This design was run with a modified .lib file in place of the original IHP SG13G2 PDK's. Gate delays, capacitances and power were changed (see the excerpt below), so these are not the results of the original IHP SG13G2. The PDK's .lef, .gds and wire RC files are unchanged.

### src/rtl/net_inertial_delay_if.sv
// Driver/net signal bundle for net_inertial_delay; remaining is sized from the effective delay D.
// NET_INERTIAL_CANCEL_CNT_EN adds the 16-bit cancel_cnt signal to both modports.
interface net_inertial_delay_if #(
  parameter int W = 1,
  parameter int D = 2
);
  localparam int RW = (D < 1) ? 1 : $clog2(D + 1);

  logic [W-1:0]  din;
  logic [W-1:0]  dout;
  logic          pending;
  logic [W-1:0]  target;
  logic [RW-1:0] remaining;
  logic          cancel;

`ifdef NET_INERTIAL_CANCEL_CNT_EN
  logic [15:0]   cancel_cnt;

  modport master (output din, input dout, pending, target, remaining, cancel, cancel_cnt);
  modport slave  (input din, output dout, pending, target, remaining, cancel, cancel_cnt);
`else
  modport master (output din, input dout, pending, target, remaining, cancel);
  modport slave  (input din, output dout, pending, target, remaining, cancel);
`endif

endinterface

### src/rtl/net_inertial_delay.sv
// Cycle-based inertial-delay model of a delayed net (assignment delay + net delay).
// Optional feature: define NET_INERTIAL_CANCEL_CNT_EN for a saturating 16-bit cancel counter.
module net_inertial_delay #(
  parameter int             W          = 1,
  parameter int             ASSIGN_DLY = 1,
  parameter int             NET_DLY    = 1,
  parameter logic [W-1:0]   RESET_VAL  = '0
) (
  input  logic                clk,
  input  logic                rst,
  net_inertial_delay_if.slave bus
);

  localparam int D  = ASSIGN_DLY + NET_DLY;
  localparam int RW = (D < 1) ? 1 : $clog2(D + 1);
  localparam logic [RW-1:0] CNT_LOAD = RW'(D - 1);

  if (D < 1) begin : g_bad_delay
    $error("net_inertial_delay: ASSIGN_DLY + NET_DLY must be at least 1");
  end

  typedef enum logic {
    IDLE,
    PENDING
  } state_t;

  state_t        state_q, state_d;
  logic [W-1:0]  dout_q, dout_d;
  logic [W-1:0]  target_q, target_d;
  logic [RW-1:0] cnt_q, cnt_d;
  logic          cancel_q, cancel_d;

  always_ff @(posedge clk) begin
    if (rst) begin
      state_q  <= IDLE;
      dout_q   <= RESET_VAL;
      target_q <= RESET_VAL;
      cnt_q    <= '0;
      cancel_q <= 1'b0;
    end else begin
      state_q  <= state_d;
      dout_q   <= dout_d;
      target_q <= target_d;
      cnt_q    <= cnt_d;
      cancel_q <= cancel_d;
    end
  end

  // Case equality keeps X/Z on din a distinct value in simulation.
  always_comb begin
    state_d  = state_q;
    dout_d   = dout_q;
    target_d = target_q;
    cnt_d    = cnt_q;
    cancel_d = 1'b0;
    case (state_q)
      IDLE: begin
        if (bus.din !== dout_q) begin
          target_d = bus.din;
          cnt_d    = CNT_LOAD;
          state_d  = PENDING;
        end
      end
      PENDING: begin
        if (cnt_q == '0) begin
          // Commit edge: the matured value lands even if din moved this edge.
          dout_d = target_q;
          if (bus.din === target_q) begin
            state_d = IDLE;
          end else begin
            target_d = bus.din;
            cnt_d    = CNT_LOAD;
          end
        end else if (bus.din === target_q) begin
          cnt_d = cnt_q - RW'(1);
        end else if (bus.din === dout_q) begin
          state_d  = IDLE;
          target_d = dout_q;
          cnt_d    = '0;
          cancel_d = 1'b1;
        end else begin
          target_d = bus.din;
          cnt_d    = CNT_LOAD;
          cancel_d = 1'b1;
        end
      end
      default: begin
        state_d  = IDLE;
        target_d = dout_q;
        cnt_d    = '0;
      end
    endcase
  end

  assign bus.dout      = dout_q;
  assign bus.pending   = (state_q == PENDING);
  assign bus.target    = target_q;
  assign bus.remaining = (state_q == PENDING) ? (cnt_q + RW'(1)) : '0;
  assign bus.cancel    = cancel_q;

`ifdef NET_INERTIAL_CANCEL_CNT_EN
  logic [15:0] cancel_cnt_q;

  always_ff @(posedge clk) begin
    if (rst) begin
      cancel_cnt_q <= '0;
    end else if (cancel_d && (cancel_cnt_q != 16'hFFFF)) begin
      cancel_cnt_q <= cancel_cnt_q + 16'd1;
    end
  end

  assign bus.cancel_cnt = cancel_cnt_q;
`endif

endmodule

### src/flat_wrapper.sv
// flat-port wrapper written by rule: the top's interface ports become plain ports
module net_inertial_delay_flat 
#(
  parameter int             W          = 1,
  parameter int             ASSIGN_DLY = 1,
  parameter int             NET_DLY    = 1,
  parameter logic [W-1:0]   RESET_VAL  = '0
)
  (clk, rst, bus_din, bus_dout, bus_pending, bus_target, bus_remaining, bus_cancel);
  net_inertial_delay_if #(.W(W), .D(2)) bus_i ();
  input  logic clk;
  input  logic rst;
  input wire logic [$bits(bus_i.din)-1:0] bus_din;
  output wire logic [$bits(bus_i.dout)-1:0] bus_dout;
  output wire logic [$bits(bus_i.pending)-1:0] bus_pending;
  output wire logic [$bits(bus_i.target)-1:0] bus_target;
  output wire logic [$bits(bus_i.remaining)-1:0] bus_remaining;
  output wire logic [$bits(bus_i.cancel)-1:0] bus_cancel;
  assign bus_i.din = bus_din;
  assign bus_dout = bus_i.dout;
  assign bus_pending = bus_i.pending;
  assign bus_target = bus_i.target;
  assign bus_remaining = bus_i.remaining;
  assign bus_cancel = bus_i.cancel;
  net_inertial_delay #(.W(W), .ASSIGN_DLY(ASSIGN_DLY), .NET_DLY(NET_DLY), .RESET_VAL(RESET_VAL)) u_core (.clk(clk), .rst(rst), .bus(bus_i));
endmodule
### config.mk
export PLATFORM = ihp-sg13g2
export DESIGN_NAME = net_inertial_delay_flat
export DESIGN_NICKNAME = d
export VERILOG_FILES = /design/src/rtl/net_inertial_delay_if.sv /design/src/rtl/net_inertial_delay.sv /design/src/flat_wrapper.sv
export SDC_FILE = /design/constraint.sdc
export NUM_CORES = 1
export LEC_CHECK = 0
export BUFFER_PORTS_ARGS = -buffer_cell sg13g2_buf_2
export CORE_AREA = 18 18 81 84
export DETAILED_ROUTE_END_ITERATION = 8
export DIE_AREA = 0 0 99 102
export LIB_FILES = /design/modified/sg13g2_stdcell_typ_1p20V_25C.lib
export PLACE_DENSITY = 0.38
export SYNTH_ARGS = -nofsm -noshare
export SYNTH_HDL_FRONTEND = slang
export SYNTH_SLANG_ARGS = --single-unit
### constraint.sdc
create_clock -name clk -period 1.2 [get_ports clk]
set_clock_uncertainty 0.05 [all_clocks]
set_input_delay 0.24 -clock clk [delete_from_list [all_inputs] [get_ports clk]]
set_output_delay 0.24 -clock clk [all_outputs]
set_load 0.02 [all_outputs]
### ihp-sg13g2_excerpts/config.mk
# Excerpt of ihp-sg13g2/config.mk
# A value set with ?= is a default, which the design's own settings replace.
export DONT_USE_CELLS += \
sg13g2_lgcp_1 \
sg13g2_sighold \
sg13g2_slgcp_1 \
sg13g2_dfrbp_2
export IO_PLACER_V ?= Metal2
export IO_PLACER_H ?= Metal3
export CORE_MARGIN ?= 17.5
export PLACE_DENSITY ?= 0.65
export MIN_ROUTING_LAYER    ?= Metal2
export MAX_ROUTING_LAYER    ?= Metal5
### ihp-sg13g2_excerpts/tech.lef
# Excerpt of ihp-sg13g2/lef/sg13g2_tech.lef
LAYER Metal2
  TYPE ROUTING ;
  DIRECTION VERTICAL ;
  PITCH 0.48 ;
  WIDTH 0.20 ;
END Metal2
LAYER Metal3
  TYPE ROUTING ;
  DIRECTION HORIZONTAL ;
  PITCH 0.42 ;
  WIDTH 0.20 ;
END Metal3
LAYER Metal4
  TYPE ROUTING ;
  DIRECTION VERTICAL ;
  PITCH 0.48 ;
  WIDTH 0.20 ;
END Metal4
LAYER Metal5
  TYPE ROUTING ;
  DIRECTION HORIZONTAL ;
  PITCH 0.42 ;
  WIDTH 0.20 ;
END Metal5
# Excerpt of ihp-sg13g2/lef/sg13g2_stdcell.lef
SITE CoreSite
  CLASS CORE ;
  SIZE 0.48 BY 3.78 ;
END CoreSite
### ihp-sg13g2_excerpts/setRC.tcl
# Excerpt of ihp-sg13g2/setRC.tcl
# Resistance in kohm and capacitance in pF, per um of wire. Final timing uses extracted values instead.
set_layer_rc -layer Metal2 -resistance 2.53519E-03 -capacitance 1.69121E-04
set_layer_rc -layer Metal3 -resistance 1.54329E-03 -capacitance 1.82832E-04
set_layer_rc -layer Metal4 -resistance 6.31424E-04 -capacitance 1.66454E-04
set_layer_rc -layer Metal5 -resistance 6.84051E-04 -capacitance 8.57431E-05
set_wire_rc -signal -resistance 2.07259E-03 -capacitance 1.73072E-04
set_wire_rc -clock -resistance 2.48603E-03 -capacitance 1.44812E-04
### ihp-sg13g2_excerpts/modified/cells.lib
/* Modified .lib (not the original IHP SG13G2 values) */
/* Excerpt of the modified library that the flow read. It holds, for a selection of cell families,
   the type with the most instances after synthesis (run 1). Some cells of the worst setup path
   after layout (run 1) are included. Some of that path's arcs have their delay table, with only the
   index points near the path's slews and loads. The other tables are samples, cut to their first
   index points. Everything else is left out. */
/* /design/modified/sg13g2_stdcell_typ_1p20V_25C.lib (modified) */
library (sg13g2_stdcell_typ_1p20V_25C) {
  delay_model : table_lookup;
  capacitive_load_unit (1,pf);
  leakage_power_unit : "1pW";
  time_unit : "1ns";
  voltage_unit : "1V";
  input_threshold_pct_fall : 50;
  input_threshold_pct_rise : 50;
  nom_voltage : 1.2;
  output_threshold_pct_fall : 50;
  output_threshold_pct_rise : 50;
  slew_lower_threshold_pct_fall : 20;
  slew_lower_threshold_pct_rise : 20;
  slew_upper_threshold_pct_fall : 80;
  slew_upper_threshold_pct_rise : 80;
  power_lut_template (POWER_7x7ds1) {
    variable_1 : input_transition_time;
    variable_2 : total_output_net_capacitance;
  }
  lu_table_template (TIMING_DELAY_7x7ds1) {
    variable_1 : input_net_transition;
    variable_2 : total_output_net_capacitance;
  }
  power_lut_template (passive_POWER_7x1ds1) {
    variable_1 : input_transition_time;
  }
  cell (sg13g2_a21oi_1) {
    area : 9.072;
    cell_leakage_power : 49.2251;
    pin (Y) {
      direction : "output";
      function : "!((A1*A2)+B1)";
      max_capacitance : 0.3;
      timing () {
        related_pin : "A1";
        timing_sense : negative_unate;
        timing_type : combinational;
        cell_rise (TIMING_DELAY_7x7ds1) {
          index_1 ("0.0186, 0.0966, 0.174");
          index_2 ("0.001, 0.0234, 0.039");
          values ( \
            "0.0379973, 0.144749, 0.217676", \
            "0.0588447, 0.171041, 0.244311", \
            "0.0702566, 0.193146, 0.267349" \
          );
        }
      }
      internal_power () {
        related_pin : "B1";
        rise_power (POWER_7x7ds1) {
          index_1 ("0.0186, 0.0966");
          index_2 ("0.001, 0.0234");
          values ( \
            "0.00127877, 0.00153391", \
            "0.00124488, 0.00139201" \
          );
        }
      }
    }
    pin (A1) {
      direction : "input";
      capacitance : 0.00283308;
    }
    pin (A2) {
      direction : "input";
      capacitance : 0.00286652;
    }
    pin (B1) {
      direction : "input";
      capacitance : 0.00270559;
    }
  }
  cell (sg13g2_and2_1) {
    area : 9.072;
    cell_leakage_power : 53.6679;
    pin (X) {
      direction : "output";
      function : "(A*B)";
      max_capacitance : 0.3;
      timing () {
        related_pin : "A";
        timing_sense : positive_unate;
        timing_type : combinational;
        cell_rise (TIMING_DELAY_7x7ds1) {
          index_1 ("0.0186, 0.0966");
          index_2 ("0.001, 0.0234");
          values ( \
            "0.0656345, 0.133731", \
            "0.0975023, 0.166563" \
          );
        }
      }
    }
    pin (A) {
      direction : "input";
      capacitance : 0.00333075;
    }
    pin (B) {
      direction : "input";
      capacitance : 0.00332232;
    }
  }
  cell (sg13g2_buf_2) {
    area : 9.072;
    pin (X) {
      direction : "output";
      function : "A";
      max_capacitance : 0.6;
      timing () {
        related_pin : "A";
        timing_sense : positive_unate;
        timing_type : combinational;
        cell_rise (TIMING_DELAY_7x7ds1) {
          index_1 ("0.0186, 0.0966");
          index_2 ("0.001, 0.0468, 0.078");
          values ( \
            "0.0510222, 0.114844, 0.15467", \
            "0.0850926, 0.149898, 0.18968" \
          );
        }
      }
    }
    pin (A) {
      direction : "input";
      capacitance : 0.00306453;
    }
  }
  cell (sg13g2_buf_8) {
    area : 23.5872;
    cell_leakage_power : 277.076;
    pin (X) {
      direction : "output";
      function : "A";
      max_capacitance : 2.4;
      internal_power () {
        related_pin : "A";
        rise_power (POWER_7x7ds1) {
          index_1 ("0.0186, 0.0966");
          index_2 ("0.001, 0.1872");
          values ( \
            "0.0302629, 0.0337241", \
            "0.0296668, 0.0320618" \
          );
        }
      }
    }
    pin (A) {
      direction : "input";
      capacitance : 0.010022;
    }
  }
  cell (sg13g2_dfrbpq_1) {
    area : 48.9888;
    cell_leakage_power : 285.889;
    pin (Q) {
      direction : "output";
      function : "IQ";
      max_capacitance : 0.3;
      timing () {
        related_pin : "CLK";
        timing_sense : non_unate;
        timing_type : rising_edge;
        cell_rise (TIMING_DELAY_7x7ds1) {
          index_1 ("0.0186, 0.0966");
          index_2 ("0.0234, 0.039, 0.0648");
          values ( \
            "0.15952, 0.190708, 0.242454", \
            "0.186985, 0.218256, 0.269745" \
          );
        }
      }
    }
    pin (CLK) {
      direction : "input";
      capacitance : 0.00326822;
      internal_power () {
        rise_power (passive_POWER_7x1ds1) {
          index_1 ("0.0186, 0.0966, 0.174");
          values ( \
            "0.00872697, 0.0084218, 0.00844265" \
          );
        }
      }
    }
    pin (D) {
      direction : "input";
      capacitance : 0.00167515;
    }
    pin (RESET_B) {
      direction : "input";
      capacitance : 0.00600226;
    }
    ff (IQ,IQN) {
      clear : "RESET_B'";
      clocked_on : "CLK";
      next_state : "D";
    }
  }
  cell (sg13g2_inv_1) {
    area : 5.4432;
    cell_leakage_power : 36.5419;
    pin (Y) {
      direction : "output";
      function : "!(A)";
      max_capacitance : 0.3;
      timing () {
        related_pin : "A";
        timing_sense : negative_unate;
        timing_type : combinational;
        cell_fall (TIMING_DELAY_7x7ds1) {
          index_1 ("0.0186, 0.0966, 0.174, 0.3294");
          index_2 ("0.001, 0.0234, 0.039");
          values ( \
            "0.0228664, 0.0829704, 0.122599", \
            "0.0456368, 0.135527, 0.178804", \
            "0.0579678, 0.174679, 0.225598", \
            "0.0735633, 0.233266, 0.298952" \
          );
        }
      }
    }
    pin (A) {
      direction : "input";
      capacitance : 0.0031542;
    }
  }
  cell (sg13g2_nand3_1) {
    area : 9.072;
    cell_leakage_power : 42.7206;
    pin (Y) {
      direction : "output";
      function : "!(A*B*C)";
      max_capacitance : 0.3;
      timing () {
        related_pin : "A";
        timing_sense : negative_unate;
        timing_type : combinational;
        cell_rise (TIMING_DELAY_7x7ds1) {
          index_1 ("0.0186, 0.0966");
          index_2 ("0.001, 0.0234, 0.039");
          values ( \
            "0.0194701, 0.0679343, 0.100796", \
            "0.0374636, 0.1006, 0.134518" \
          );
        }
      }
    }
    pin (A) {
      direction : "input";
      capacitance : 0.00285097;
    }
    pin (B) {
      direction : "input";
      capacitance : 0.0029794;
    }
    pin (C) {
      direction : "input";
      capacitance : 0.00294938;
    }
  }
  cell (sg13g2_nor2_1) {
    area : 7.2576;
    cell_leakage_power : 51.4126;
    pin (Y) {
      direction : "output";
      function : "!(A+B)";
      max_capacitance : 0.3;
      timing () {
        related_pin : "B";
        timing_sense : negative_unate;
        timing_type : combinational;
        cell_rise (TIMING_DELAY_7x7ds1) {
          index_1 ("0.0966, 0.174, 0.3294");
          index_2 ("0.001, 0.0234, 0.039");
          values ( \
            "0.067066, 0.233666, 0.337388", \
            "0.0812753, 0.271916, 0.377118", \
            "0.100667, 0.339096, 0.455175" \
          );
        }
      }
    }
    pin (A) {
      direction : "input";
      capacitance : 0.00261498;
    }
    pin (B) {
      direction : "input";
      capacitance : 0.00251039;
    }
  }
  cell (sg13g2_o21ai_1) {
    area : 9.072;
    cell_leakage_power : 88.648;
    pin (Y) {
      direction : "output";
      function : "!((A1+A2)*B1)";
      max_capacitance : 0.3;
      timing () {
        related_pin : "A1";
        timing_sense : negative_unate;
        timing_type : combinational;
        cell_rise (TIMING_DELAY_7x7ds1) {
          index_1 ("0.0186, 0.0966");
          index_2 ("0.001, 0.0234");
          values ( \
            "0.0561469, 0.187847", \
            "0.0800926, 0.215067" \
          );
        }
      }
    }
    pin (A1) {
      direction : "input";
      capacitance : 0.00407958;
    }
    pin (A2) {
      direction : "input";
      capacitance : 0.00404213;
    }
    pin (B1) {
      direction : "input";
      capacitance : 0.00388365;
    }
  }
  cell (sg13g2_or3_1) {
    area : 12.7008;
    cell_leakage_power : 63.4;
    pin (X) {
      direction : "output";
      function : "(A+B+C)";
      max_capacitance : 0.3;
      timing () {
        related_pin : "A";
        timing_sense : positive_unate;
        timing_type : combinational;
        cell_rise (TIMING_DELAY_7x7ds1) {
          index_1 ("0.0186, 0.0966, 0.174");
          index_2 ("0.001, 0.0234, 0.039");
          values ( \
            "0.0645564, 0.132197, 0.175907", \
            "0.105442, 0.173477, 0.217147", \
            "0.133239, 0.202366, 0.245998" \
          );
        }
      }
    }
    pin (A) {
      direction : "input";
      capacitance : 0.00274988;
    }
    pin (B) {
      direction : "input";
      capacitance : 0.00267929;
    }
    pin (C) {
      direction : "input";
      capacitance : 0.00254726;
    }
  }
  cell (sg13g2_tiehi) {
    area : 7.2576;
    cell_leakage_power : 24.3878;
    pin (L_HI) {
      direction : "output";
      function : "1";
    }
  }
  cell (sg13g2_xnor2_1) {
    area : 14.5152;
    cell_leakage_power : 132.442;
    pin (Y) {
      direction : "output";
      function : "!(A^B)";
      max_capacitance : 0.3;
      timing () {
        related_pin : "A";
        timing_sense : non_unate;
        timing_type : combinational;
        cell_rise (TIMING_DELAY_7x7ds1) {
          index_1 ("0.0186, 0.0966");
          index_2 ("0.001, 0.0234, 0.039");
          values ( \
            "0.0652753, 0.223698, 0.331616", \
            "0.0983254, 0.2623, 0.370655" \
          );
        }
      }
    }
    pin (A) {
      direction : "input";
      capacitance : 0.00579044;
    }
    pin (B) {
      direction : "input";
      capacitance : 0.00524096;
    }
  }
}
(results with the modified .lib)
# Cells and area after synthesis (run 1), for the excerpt's cell types
# synth_cells_by_type
lib_cell	n	total_area_um2
a21oi_1	7	63.5
dfrbpq_1	6	293.9
nand3_1	5	45.4
nor2_1	4	29.0
inv_1	3	16.3
buf_8	2	47.2
or3_1	2	25.4
xnor2_1	1	14.5
and2_1	1	9.1
o21ai_1	1	9.1
tiehi	1	7.3
types not in the excerpt (9)	19	217.7
total	52	778.4

# Worst setup path after layout (run 1), arc by arc
# With extracted wires. A load is pins plus wire; the timer also models wire resistance, so a delay can differ from the table's value at that load.
# layout_launch
path_type	flip-flop to output port
launch_clock_arrival_ns	0.1316
# layout_path_arcs
lib_cell	pins	edges	input_wire_delay_ns	input_transition_ns	load_pF	arc_delay_ns	t_out_ns
dfrbpq_1	CLK -> Q	rise -> rise	0.0000	0.0371	0.0349	0.1889	0.3204
inv_1	A -> Y	rise -> fall	0.0003	0.1057	0.0225	0.1362	0.4570
nor2_1	B -> Y	fall -> rise	0.0002	0.1096	0.0041	0.0930	0.5501
buf_2	A -> X	rise -> rise	0.0000	0.0772	0.0230	0.1075	0.6576
# layout_capture
t_arrival_ns	0.6580
required_time_ns	0.9100
path_slack_ns	0.2520

(results with the modified .lib)
==> results.toml, run 1 <==
[run_status]
status = "completed"

[clock_network]
max-clock-path-buffers = 2
ctsHoldBuffers = 0
numCtsBuffers = 3
cts_resized = 0
clock_latency_ps = 130
cts-root-buf = "buf_2"
cts_setup_buffers = 0
cts.clk_slew.worst_paths_ps = 40
h-tree-depth = 1
cts_tree = "done"
cts_sinks = 6

[yosys]
synth.largest_area_cell = "dfrbpq_1"
ys_types = 20
syn_area_um2 = 778.4
syn_avg_cell_area_um2 = 14.97
synth-seq-cells = 6
synth_flop_cell = "dfrbpq_1"
ys_seq_area_share_pct = 37.76
yosys_warnings = 1
synthTopCellsByArea = "dfrbpq_1 (38%), a21oi_1 (8.2%), buf_8 (6.1%)"
yosys-top-cells-count = "a21oi_1 (7), dfrbpq_1 (6), nand3_1 (5)"
syn_inst = 52
yosys.area.top_type_share_pct = 37.76
yosysMostFrequentCell = "a21oi_1"

[setup_path]
critPathLaunchType = "flop"
cpPeakStageDelay_ps = 190
crit_family = "buffers and inverters"
cp_slowest_cell = "dfrbpq_1"
crit_required_ps = 910
arrival_ps = 660
worstPathBufferInverterCount = 2
crit_path_end_kind = "output port"
criticalPathCategory = "reg2out"
crit_path_max_fanout = 8
worstPathCellList = "inv_1 > nor2_1 > buf_2"

[run]
cap_viol_max_count = 0

[timing]
max_freq_ghz = 1.055
finalSetupTns_ps = 0
period_share_pct = 79.00
slew_headroom_pct = 92.00
drv_fanout = 0
rsz0062_at_grt = "no"
hold_viol = 0
post-route-min-period_ps = 948.0
setup_viol = 0
slew_viol_final = 0
tightest_slew_ps = 200.6

[placement]
dp_hpwl_um = 1128
gp_congestion = 0.4510
placed_area_um2 = 861.8
io_buffer_count = 8

[detailed_routing]
vias = 407
antenna_left = 0
viasPerCell = 5.899
wl_per_cell_um = 21.49
totalWireLength_um = 1483
drc = 0
drtPass1Iterations = 4
drt_first_iter_violations = 21

[global_routing]
antenna_found_initial = 0
grt_usage_pct = 2.388
grt_overflow = 0
grt_start_max_net_pins = 9
grt_pass1_wl_um = 2656
grt_pass1_vias = 432

[floorplanning]
core_area_um2 = 4010
start_util_pct = 19.41
fp.dieW_um = 99
taps = 0
rows = 17
die_area_um2 = 10100
die_y_um = 102
io_pins = 9

[final_layout]
nNetsFinal = 74
drive_gt1_share_pct = 20.29
num_antenna_cells = 0
design_area_um2 = 889.1
layout-area-overhead-vs-synth_pct = 14.22

[power_and_ir_drop]
p_total_w = 0.0004055
power_density_nw_per_um2 = 456.2
p_leak_nw = 82.83
ir_drop_uv = 2179

[worst_hold_path]
hold_class = "in2reg"
[path summary, 6_finish.rpt]
kind | endpoint | from | depth (start not counted) | slack, ps
worst max-delay path | bus_remaining[0] | u_core.bus.pending | 3 | 250
worst min-delay path | u_core.bus.dout | rst | 2 | 200
worst max register to register | u_core.cnt_q[0] | u_core.bus.pending | 4 | 380
worst min register to register | u_core.cnt_q[1] | u_core.cnt_q[1] | 2 | 210
[cells in the final DEF, fill, tap and decap left out]
master | netlist | routed
a21oi_1 | 7 | 7
xnor2_1 | 1 | 1
or3_1 | 2 | 2
nor4_1 | 3 | 3
buf_2 | 0 | 11
nor2b_1 | 1 | 1
tiehi | 1 | 6
nor2_2 | 1 | 1
nand3_1 | 5 | 5
dfrbpq_1 | 6 | 6
nand3b_1 | 2 | 2
nand2b_1 | 4 | 4
and2_1 | 1 | 1
inv_1 | 3 | 3
o21ai_1 | 1 | 1
a221oi_1 | 2 | 2
nor2_1 | 4 | 4
nand2_1 | 3 | 3
nor4_2 | 2 | 2
buf_1 | 0 | 3
nor3_1 | 1 | 1
[metal layers]
metal | global-route usage (%) | vias to the layer above | wire [um]
Metal1 | - | 218 | -
Metal2 | 6.347 | 173 | 757
Metal3 | 3.493 | 16 | 648
Metal4 | 0 | 0 | 78
Metal5 | 0 | - | 0
[kinds of logic after synthesis]
| family | synth area share [%] |
|---|---|
| simple gates | 38.23 |
| buf+inv | 8.159 |
| flops | 37.76 |
| xor+xnor | 1.865 |
| other cells | 0.9324 |
| compound gates | 13.05 |
[final cells by class]
| type | instances | area, um2 |
|---|---|---|
| clock buffers | 3 | 27.22 |
| repair buffers | 11 | 94.35 |
| flip-flops and latches | 6 | 293.9 |
| fillers | 295 | 3121 |
| inverters | 3 | 16.33 |
| tie cells | 6 | 43.55 |
| multi-input cells | 40 | 413.7 |
[registers in the layout, summed over array words and instances (netlist names)]
signal              count
u_core.bus.pending      1
u_core.bus.dout         1
u_core.bus.target       1
u_core.bus.cancel       1
u_core.cnt_q            2
[report_power, final]
| group | switching, W | internal, W |
|---|---|---|
| Sequential | 0.0000136 | 0.000225 |
| Clock | 0.0000511 | 0.0000404 |
| Combinational | 0.0000497 | 0.0000253 |
| Total | 0.000114 | 0.000291 |
[through the flow]
stage | instances | hold slack (ps) | util (%) | worst slack (ps)
finish | 69 | 199.7 | 22.17 | 252.0
global route | 69 | 201.1 | 22.17 | 169.1
CTS | 69 | 198.0 | 22.17 | 236.0
detailed placement | 66 | 201.8 | 21.49 | 320.6
global placement | 66 | 209.5 | 21.49 | 325.7
floorplan | 57 | 175.4 | - | 422.4
No activity file was read; power rests on OpenSTA's default activity.
==> run 2, diff against run 1 <==
--- a/config.mk
+++ b/config.mk
@@ -5,12 +5,13 @@
 export SDC_FILE = /design/constraint.sdc
 export NUM_CORES = 1
 export LEC_CHECK = 0
+export ABC_AREA = 1
 export BUFFER_PORTS_ARGS = -buffer_cell sg13g2_buf_2
 export CORE_AREA = 18 18 81 84
 export DETAILED_ROUTE_END_ITERATION = 8
 export DIE_AREA = 0 0 99 102
 export LIB_FILES = /design/modified/sg13g2_stdcell_typ_1p20V_25C.lib
-export PLACE_DENSITY = 0.38
+export PLACE_DENSITY = 0.37
 export SYNTH_ARGS = -nofsm -noshare
 export SYNTH_HDL_FRONTEND = slang
 export SYNTH_SLANG_ARGS = --single-unit
==> constraint.sdc (replaced) <==
create_clock -name clk -period 0.8 [get_ports clk]
set_clock_uncertainty 0.05 [all_clocks]
set_input_delay 0.16 -clock clk [delete_from_list [all_inputs] [get_ports clk]]
set_output_delay 0.16 -clock clk [all_outputs]
set_load 0.02 [all_outputs]
(results with the modified .lib)
==> results.toml, run 2 <==
[run_status]
status = "completed"

[detailed_routing]
viasPerCell = 4.467
wl_per_cell_um = 16.44
dr_wl_metal3_um = 438
drc = 0
drtPass1Iterations = 3
antenna_left = 0
totalWireLength_um = 1233
wirelength_metal2_um = 792
wl_metal4_um = 3
drt_first_iter_violations = 15
vias = 335

[power_and_ir_drop]
p_comb_share_pct = 27.4
p_int_w = 0.0004783
p_switching_w = 0.0002287
power_density_nw_per_um2 = 788.9
p_sw_share_pct = 32.34
p_leak_nw = 82.03
ir_drop_uv = 3476
clockPowerShare_pct = 19.0
power_frac_seq_pct = 53.7

[clock_network]
cts_tree = "done"
numCtsBuffers = 3
max-clock-path-buffers = 2
cts_sinks = 6
cts-root-buf = "buf_2"
cts.clk_slew.worst_paths_ps = 40
h-tree-depth = 1
clock_latency_ps = 130

[worst_hold_path]
hold_class = "reg2reg"
whs_path_depth = 2

[final_layout]
final_util_pct = 22.35
regMostFlops = "u_core.cnt_q"
fin_cells = 75
nNetsFinal = 80
largest_reg_flops = 2
layout-area-overhead-vs-synth_pct = 28.31
final_common_cell = "nand2_1"
num_antenna_cells = 0
layout_common_cells = "nand2_1 (12), buf_2 (11), inv_1 (7)"
drive_gt1_share_pct = 40.00

[yosys]
synth_flop_cell = "dfrbpq_1"
yosysMostFrequentCell = "nand2_1"
syn_inst = 53
synth-seq-cells = 6
yosys-top-cells-count = "nand2_1 (12), inv_1 (9), dfrbpq_1 (6)"
ys_types = 14
synth.largest_area_cell = "dfrbpq_1"
synthTopCellsByArea = "dfrbpq_1 (42%), nand2_1 (12%), nand2_2 (7.8%)"
ys_seq_area_share_pct = 42.08
yosys_warnings = 1
yosys.area.top_type_share_pct = 42.08
syn_avg_cell_area_um2 = 13.18
syn_area_um2 = 698.5

[timing]
slew_viol_final = 0
hold_viol = 0
whs_ps = 177.9
period_share_pct = 95.03
post-route-min-period_ps = 760.2
max_freq_ghz = 1.315
tightest_slew_ps = 162.3
setup_ws_ps = 39.76
setup_viol = 0
slew_headroom_pct = 93.53
rsz0062_at_grt = "yes"
drv_fanout = 0

[floorplanning]
io_pins = 9
start_util_pct = 17.42
rows = 17
taps = 0
die_area_um2 = 10100
die_y_um = 102
core_area_um2 = 4010
fp.dieW_um = 99

[setup_path]
critPathLaunchType = "flop"
crit_path_end_kind = "output port"
crit_required_ps = 590
worstRegToRegCells = 7
criticalPathCategory = "reg2out"
arrival_ps = 550
crit_path_max_fanout = 4

[global_routing]
grt_start_max_net_pins = 7
grt_pass1_vias = 330
antenna_found_initial = 0
grt_pass1_wl_um = 1972
grt_overflow = 0
grt_usage_pct = 1.929

[placement]
dp_cells = 67
place_ws_ps = 86.60
dp_hpwl_um = 999.2
gp_congestion = 0.4355
io_buffer_count = 8

[run]
cap_viol_max_count = 0
[run 2: cell types whose count changed after synthesis, moves of 3 or more]
| cell | delta |
|---|---|
| nand2_1 | +9 |
| nor2_2 | +4 |
| nor4_1 | -3 |
| nor2_1 | -4 |
| inv_1 | +6 |
| nand2_2 | +5 |
| a21oi_1 | -4 |
[run 2: cell type report]
type	count	area, um2
Clock buffer	3	27.22
Fill cell	313	3114
Inverter	11	81.65
Multi-Input combinational cell	35	328.4
Sequential cell	6	299.4
Tie cell	6	43.55
Timing Repair Buffer	14	116.1
[run 2: repair_timing]
item | 4_1_cts | 5_1_grt
gates resized for setup | 5 | 2
endpoints found under the hold margin | 0 | 0
setup buffers | 0 | 5
setup endpoints to repair | 1 | 1
hold buffers | 0 | 0
pin swaps | 0 | 1
[run 2: path summary, 6_finish.rpt]
kind / startpoint / to / slack, ps
worst max-delay path: u_core.cnt_q[0] / bus_remaining[1] / 40
worst min-delay path: u_core.cnt_q[1] / u_core.cnt_q[1] / 180
worst max register to register: u_core.bus.pending / u_core.cnt_q[1] / 90
worst min register to register: u_core.cnt_q[1] / u_core.cnt_q[1] / 180
[run 2: per-layer routing]
metal / track usage (%) / up-vias / part of all wire [%]
Metal1: - / 203 / -
Metal2: 4.937 / 130 / 64
Metal3: 2.973 / 2 / 36
Metal4: 0 / 0 / 0.24
Metal5: 0 / - / 0
[run 2: logic make-up after synthesis]
kind of cell	after synthesis	share of synthesized area, %
AND/OR/NAND/NOR	30	39.74
buffers and inverters	11	10.65
flip-flops	6	42.08
AO/OA/AOI/OAI	5	6.494
other	1	1.039
[run 2: power by group through the flow]
stage	sequential (W)	combinational [W]	clock, W
floorplan	0.000389	0.000111	0
global placement	0.000379	0.000182	0
detailed placement	0.000379	0.000180	0
CTS	0.000380	0.000183	0.000144
global route	0.000384	0.000222	0.000160
finish	0.000380	0.000193	0.000134
[run 2: through the flow]
step           instance area [um2]   power, W  setup TNS, ps
2_1_floorplan                734.8  0.0005006              0
3_3_place_gp                 814.7  0.0005606              0
3_5_place_dp                 814.7  0.0005590              0
4_1_cts                      854.6  0.0007061              0
5_1_grt                      896.3  0.0007651         -17.21
6_report                     896.3  0.0007071              0
[run 2: critical path: stages, from the launching register on]
cell and delay (ps):
dfrbpq_2 160, inv_8 30, a21oi_2 50, o21ai_1 50, inv_1 40, buf_2 90
